### config.mk
export PLATFORM = asap7
export DESIGN_NAME = uart_tx_arb
export DESIGN_NICKNAME = d
export VERILOG_FILES = /design/src/rtl/uart_pkg.sv /design/src/rtl/rr_pick.sv /design/src/rtl/uart_tx_arb.sv
export SDC_FILE = /design/constraint.sdc
export NUM_CORES = 1
export LEC_CHECK = 0
export BUFFER_PORTS_ARGS = -buffer_cell BUFx4_ASAP7_75t_R
export CAP_MARGIN = 5
export CELL_PAD_IN_SITES_DETAIL_PLACEMENT = 1
export CELL_PAD_IN_SITES_GLOBAL_PLACEMENT = 1
export CORE_UTILIZATION = 40
export CORNER = TC
export CTS_CLUSTER_DIAMETER = 10
export DETAILED_ROUTE_END_ITERATION = 10
export GPL_TIMING_DRIVEN = 0
export MAX_ROUTING_LAYER = M5
export PLACE_DENSITY = 0.87
export SLEW_MARGIN = 20
export SYNTH_ARGS = -nofsm -noshare
export SYNTH_HDL_FRONTEND = slang
export SYNTH_SLANG_ARGS = --single-unit
### constraint.sdc
# times in ps, capacitances in fF
create_clock -name pclk -period 680 [get_ports pclk]
set_input_delay 170 -clock pclk [delete_from_list [all_inputs] [get_ports pclk]]
set_output_delay 170 -clock pclk [all_outputs]
set_load 1 [all_outputs]
### src/rtl/uart_pkg.sv
// uart_pkg: shared FSM state encoding and default parameters for the UART transmit arbiter.
package uart_pkg;
    localparam int NREQ_DEF    = 4;
    localparam int TIMEOUT_DEF = 255;
    typedef enum logic [1:0] {IDLE, START, WAIT_BUSY, WAIT_DONE} state_t;
endpackage

### src/rtl/rr_pick.sv
// rr_pick: combinational round-robin selector, first set req bit searching upward from last+1 with wrap.
module rr_pick
    import uart_pkg::*;
#(
    parameter int NREQ = NREQ_DEF,
    parameter int IW   = $clog2(NREQ)
) (
    input  logic [NREQ-1:0] req,
    input  logic [IW-1:0]   last,
    output logic            valid,
    output logic [IW-1:0]   idx
);
    logic [IW-1:0] w_pos;
    always_comb begin
        valid = |req;
        idx   = last;
        w_pos = last;
        // scan from the farthest candidate down so the nearest one after last wins
        for (int k = NREQ; k >= 1; k--) begin
            w_pos = IW'((int'(last) + k) % NREQ);
            if (req[w_pos]) idx = w_pos;
        end
    end
endmodule

### src/rtl/uart_tx_arb.sv
// uart_tx_arb: round-robin arbiter feeding bytes from NREQ requesters to a single UART transmitter.
module uart_tx_arb
    import uart_pkg::*;
#(
    parameter int NREQ    = NREQ_DEF,
    parameter int TIMEOUT = TIMEOUT_DEF
) (
    input  logic                      pclk,
    input  logic                      prstn,
    input  logic                      en,
    input  logic [NREQ-1:0]           req,
    input  logic [NREQ*8-1:0]         req_data,
    output logic [NREQ-1:0]           req_ack,
    output logic                      tx_start,
    output logic [7:0]                tx_data,
    input  logic                      tx_busy,
    output logic [$clog2(NREQ)-1:0]   grant_id,
    output logic                      timeout_err
);
    localparam int IW = $clog2(NREQ);
    state_t        r_state;
    logic [7:0]    r_cnt;
    logic          w_valid;
    logic [IW-1:0] w_idx;
    rr_pick #(.NREQ(NREQ), .IW(IW)) u_pick (
        .req   (req),
        .last  (grant_id),
        .valid (w_valid),
        .idx   (w_idx)
    );
    always_ff @(posedge pclk or negedge prstn) begin
        if (!prstn) begin
            r_state     <= IDLE;
            r_cnt       <= '0;
            req_ack     <= '0;
            tx_start    <= 1'b0;
            tx_data     <= '0;
            timeout_err <= 1'b0;
            grant_id    <= IW'(NREQ - 1);
        end else begin
            req_ack     <= '0;
            tx_start    <= 1'b0;
            timeout_err <= 1'b0;
            case (r_state)
                IDLE: if (en && w_valid) begin
                    tx_data  <= req_data[{w_idx, 3'b000} +: 8];
                    grant_id <= w_idx;
                    req_ack  <= NREQ'(1) << w_idx;
                    r_state  <= START;
                end
                START: begin
                    tx_start <= 1'b1;
                    r_cnt    <= '0;
                    r_state  <= WAIT_BUSY;
                end
                WAIT_BUSY: if (tx_busy) begin
                    r_state <= WAIT_DONE;
                end else if (r_cnt == 8'(TIMEOUT)) begin
                    timeout_err <= 1'b1;
                    r_state     <= IDLE;
                end else begin
                    r_cnt <= r_cnt + 8'd1;
                end
                WAIT_DONE: if (!tx_busy) r_state <= IDLE;
                default: r_state <= IDLE;
            endcase
        end
    end
endmodule

# Word-level counts from Yosys, hierarchy flattened

Cells that the tools add are included.

$add $sub $neg: 5
$lt $le $gt $ge: 4
Eq/ne operators: 9
Shift operators: 2
Multiplexer cells: 26
Reduce and logical (&&, ||, !) cells: 7

Operators by type and width:

| operator              | number |
|---|---|
| $shiftx A32 B6 Y8     | 1 |
| $mux W2               | 8 |
| $mux W8               | 2 |
| $pmux W8 S2           | 1 |
| $lt A2 B3 Y1 const B  | 4 |
| $add A8 B1 Y8 const B | 1 |
| $bmux W1 S2           | 4 |
| $eq A8 B8 Y1 const B  | 1 |
| $mux W1               | 8 |
| $mux W4               | 2 |
| $ne A2 B2 Y1 const B  | 4 |
| $pmux W2 S4           | 1 |
| $reduce_and A3 Y1     | 2 |
| $add A2 B1 Y2 const B | 2 |
| $add A2 B2 Y2 const B | 2 |
| $eq A2 B2 Y1 const B  | 2 |
| $reduce_or A4 Y1      | 1 |
| $shl A1 B2 Y4 const A | 1 |
| $ne A3 B3 Y1 const B  | 1 |
| $eq A2 B1 Y1 const B  | 1 |
| $logic_not A2 Y1      | 1 |
| $reduce_and A2 Y1     | 1 |
| $reduce_bool A2 Y1    | 1 |
| $logic_and A1 B1 Y1   | 1 |

Register bits after elaboration: 26
Input bits: 40
Output and inout port bits: 16

# Longest topological paths before layout

Depth in word-level cells: 10
Mapped depth: 8
Depth with buffers taken out: 6

# By module

From an unflattened synthesis, not the netlist that was laid out.

Cells, all modules: 191
Area, all modules: 23.809 sq um

By module, submodules not included:

| module      | instances | cells an instance | area an instance (sq um) | sequential area each (sq um) |
|---|---|---|---|---|
| uart_tx_arb | 1         | 176               | 22.380                   | 9.856 |
| rr_pick     | 1         | 15                | 1.429                    | 0.000 |

# Worst setup path before layout

OpenSTA, ideal clock, no wires.

Kind: in2reg
Start: in req[0]
End: reg tx_data[2]
Library setup time: 27.6 ps
Arrival: 346.3 ps
Required time: 652.4 ps
Path slack: 306.1 ps
Stages on the path: 7
Path buffers: 1
Path through: OR4x1 -> AND3x1 -> AND2x2 -> AND3x1 -> BUFx3 -> OA211x2 -> AOI221x1

Cells in the longest elaborated chain, start to end: 7
Elaborated cells between the ends (all ways): 16
Those cells by class: shift: 1; mux: 12; reduce/logical: 3

Ends and longest elaborated chain:

| what                          | line              | text |
|---|---|---|
| start, declared               | uart_tx_arb.sv:11 | `input logic [NREQ-1:0] req,` |
| $bmux W1 S2                   | rr_pick.sv:21     | `if (req[w_pos]) idx = w_pos;` |
| $mux W1 (not written as such) | rr_pick.sv:21     |  |
| $mux W2 (4 in series)         | rr_pick.sv:21     |  |
| $shiftx A32 B6 Y8             | uart_tx_arb.sv:46 | `tx_data <= req_data[{w_idx, 3'b000} +: 8];` |
| end signal, assigned          | uart_tx_arb.sv:46 |  |
| end, declared                 | uart_tx_arb.sv:15 | `output logic [7:0] tx_data,` |

Parallel ways exist; a longest one is shown, timed or not. The select of a mux whose other input is x is not followed.
A chain may end at the register's enable or synchronous reset.

# Final worst setup path

Start: in req[1]
End: reg tx_data[2]

Same word-level chain as after synthesis.

==> flow_summary.ini <==
[clock_tree]
cts_hold_buf = 0
clock_latency_ps = 50
h-tree-depth = 1
cts_resized = 0
cts_buffers = 3
cts-root-buf = BUFx2
postCtsSetupRepairBufs = 0
tritoncts = done
cts_buffer_depth = 2
cts_sinks = 26
path_clk_slew_ps = 42

[layout]
final_cells = 301
stdcell_area_um2 = 31.3
drive_above_1_share_pct = 46.2
nNetsFinal = 289
area_delta_synth_final_pct = 37.3
n_antenna_cell = 0

[timing]
slew_viol_final = 0
layout_min_cycle_time_ps = 359
rsz0062_at_grt = no
finalSetupTns_ps = 0
hold_viol_final = 0
worst-slew-pin-transition_ps = 90.7
setup_violations = 0
fin_skew_ps = 5.26
fmax_ghz = 2.79
post-route-period-util_pct = 52.7
slew_headroom_pct = 71.7

[synth]
ys.warnings.count = 1
syn_inst = 164
ys_ff_latch = 26
syn-cell-area_um2 = 22.8
synthDistinctLibCells = 32
avgSynthCellArea_um2 = 0.139
ys_seq_area_share_pct = 43.3

[floorplanning]
die_y_um = 9.55
start_util_pct = 41.6
core_um2 = 54.7
die-area_um2 = 91.1
ios = 56
die_w_um = 9.55
num_rows = 27

[worst_hold_path]
hold_class = reg2reg
min_from = tx_data[6]

[global_routing]
grt_max_degree = 27
grt_usage_pct = 9.30
grt_pass1_vias = 1789
grt_pass1_wl_um = 822
grt_overflow_total = 0

[placed_design]
dp_hpwl_um = 416
numPlacedInstances = 298
dpl_cell_area_um2 = 31.1
gp_congestion = 0.571
io_buffer_count = 55

[detailed_routing]
wl_um = 507
vias = 1726
ant_nets = 0
drt_first_pass_iters = 4
post_drt_wl_per_cell_um = 1.68
drc = 0
drt_iter0_drc = 36
avgViaCountPerCell = 5.73

[setup_path]
end_kind = register
worstReg2RegStart = r_cnt[0]
worstPathRequired_ps = 710
r2r_slack_ps = 377
critPathLaunchType = input port
crit_arrival_ps = 389
cp_max_fo = 10
critPathKind = in2reg
critPathLaunch = req[1]

[power_and_ir_drop]
ir_drop_v = 0.00129
power.density_nw_per_um2 = 6350
p_leak_nw = 23.5
fin_total_pwr_uw = 199

[job]
maxCapViolations = 0

[outcome]
outcome = completed
[layer usage]
layer  GRT usage (%)  vias up  wire, um
M1                 -      689         -
M2              15.8      912       195
M3              13.7       91       234
M4              1.38       34        29
M5              4.08        0        48
M6                 -        0         0
M7                 -        -         0
[worst max-delay path, cell delays in order]
cell,delay [ps]
BUFx4,26
OR4x1,38
AND3x1,22
AND2x2,26
AND3x1,21
BUFx3,27
OA211x2,41
AOI221x1,15
[cell usage after synthesis, drive strengths merged]
cell type | n | share of area, %
AOI221 | 4 | 3.6
OAI21 | 3 | 1.5
OA211 | 6 | 3.1
AOI22 | 1 | 0.64
NOR3 | 1 | 0.70
TIEHI | 1 | 0.19
AND3 | 8 | 3.6
OR3 | 4 | 1.5
AO32 | 1 | 0.51
AO221 | 6 | 4.0
INV | 28 | 5.6
AND2 | 24 | 9.7
OR2 | 3 | 1.2
OA21 | 7 | 3.1
DFFASRHQN | 26 | 43
NOR2 | 5 | 1.9
BUF | 7 | 3.4
AO21 | 10 | 3.9
XOR2 | 1 | 0.70
AO22 | 1 | 0.58
NAND2 | 10 | 3.8
OR4 | 4 | 1.9
AOI21 | 3 | 1.5
[cells by family after synthesis]
family	synth area share (%)
buffers and inverters	9.02
other	0.192
XOR/XNOR	0.704
AND/OR/NAND/NOR	24.3
flip-flops	43.3
AO/OA/AOI/OAI	22.5
[state kept, by name, indices dropped and copies added, names as in the netlist]
register / count
grant_id: 2
timeout_err: 1
r_cnt: 8
tx_start: 1
r_state: 2
tx_data: 8
req_ack: 4
[final cells by class]
class / count / area, um^2
Buffer: 7 / 0.773
Clock buffer: 3 / 0.219
Fill cell: 427 / 23.4
Inverter: 28 / 1.28
Multi-Input combinational cell: 102 / 10.8
Sequential cell: 26 / 9.86
Tap cell: 54 / 1.57
Tie cell: 26 / 1.14
Timing Repair Buffer: 55 / 5.61
[path summary, 6_finish.rpt]
kind                                     to  cells past startpoint
worst max-delay path             tx_data[2]                      8
worst max register to register     r_cnt[6]                      6
worst min-delay path             tx_data[6]                      1
worst min register to register   tx_data[6]                      1
max in group asynchronous       grant_id[1]                      1
min in group asynchronous          r_cnt[5]                      1
[where the power goes]
part / switching (mW) / internal, mW / total, mW
sequential: 0.00997 / 0.0556 / 0.0655
combinational: 0.0524 / 0.0633 / 0.116
clock: 0.0130 / 0.00465 / 0.0176
[cell usage in the layout, fill, tap and decap left out, types with 2 or more instances in the layout]
cell         count
AO221x1          3
NOR2x1           5
AND2x4           2
AOI21x1          3
BUFx2            4
NAND2x1         10
BUFx6f           3
AO21x1           9
INVx1           26
BUFx4           55
BUFx3            3
TIEHIx1         26
AND3x1           7
OR2x2            3
AOI221x1         4
AND2x2          22
OAI21x1          3
AO221x2          3
OR3x1            4
OR4x1            3
OA211x2          6
DFFASRHQNx1     26
OA21x2           7
[per-stage QoR]
stage,setup WS (ps),utilization (%),hold slack (ps)
final,321,57.2,64.7
after global routing,315,57.2,67.9
after CTS,323,57.2,64.9
after detailed placement,267,56.8,66.0
after global placement,267,56.8,65.4
after floorplan,306,-,62.5
Power figures use the tool's default switching activity.
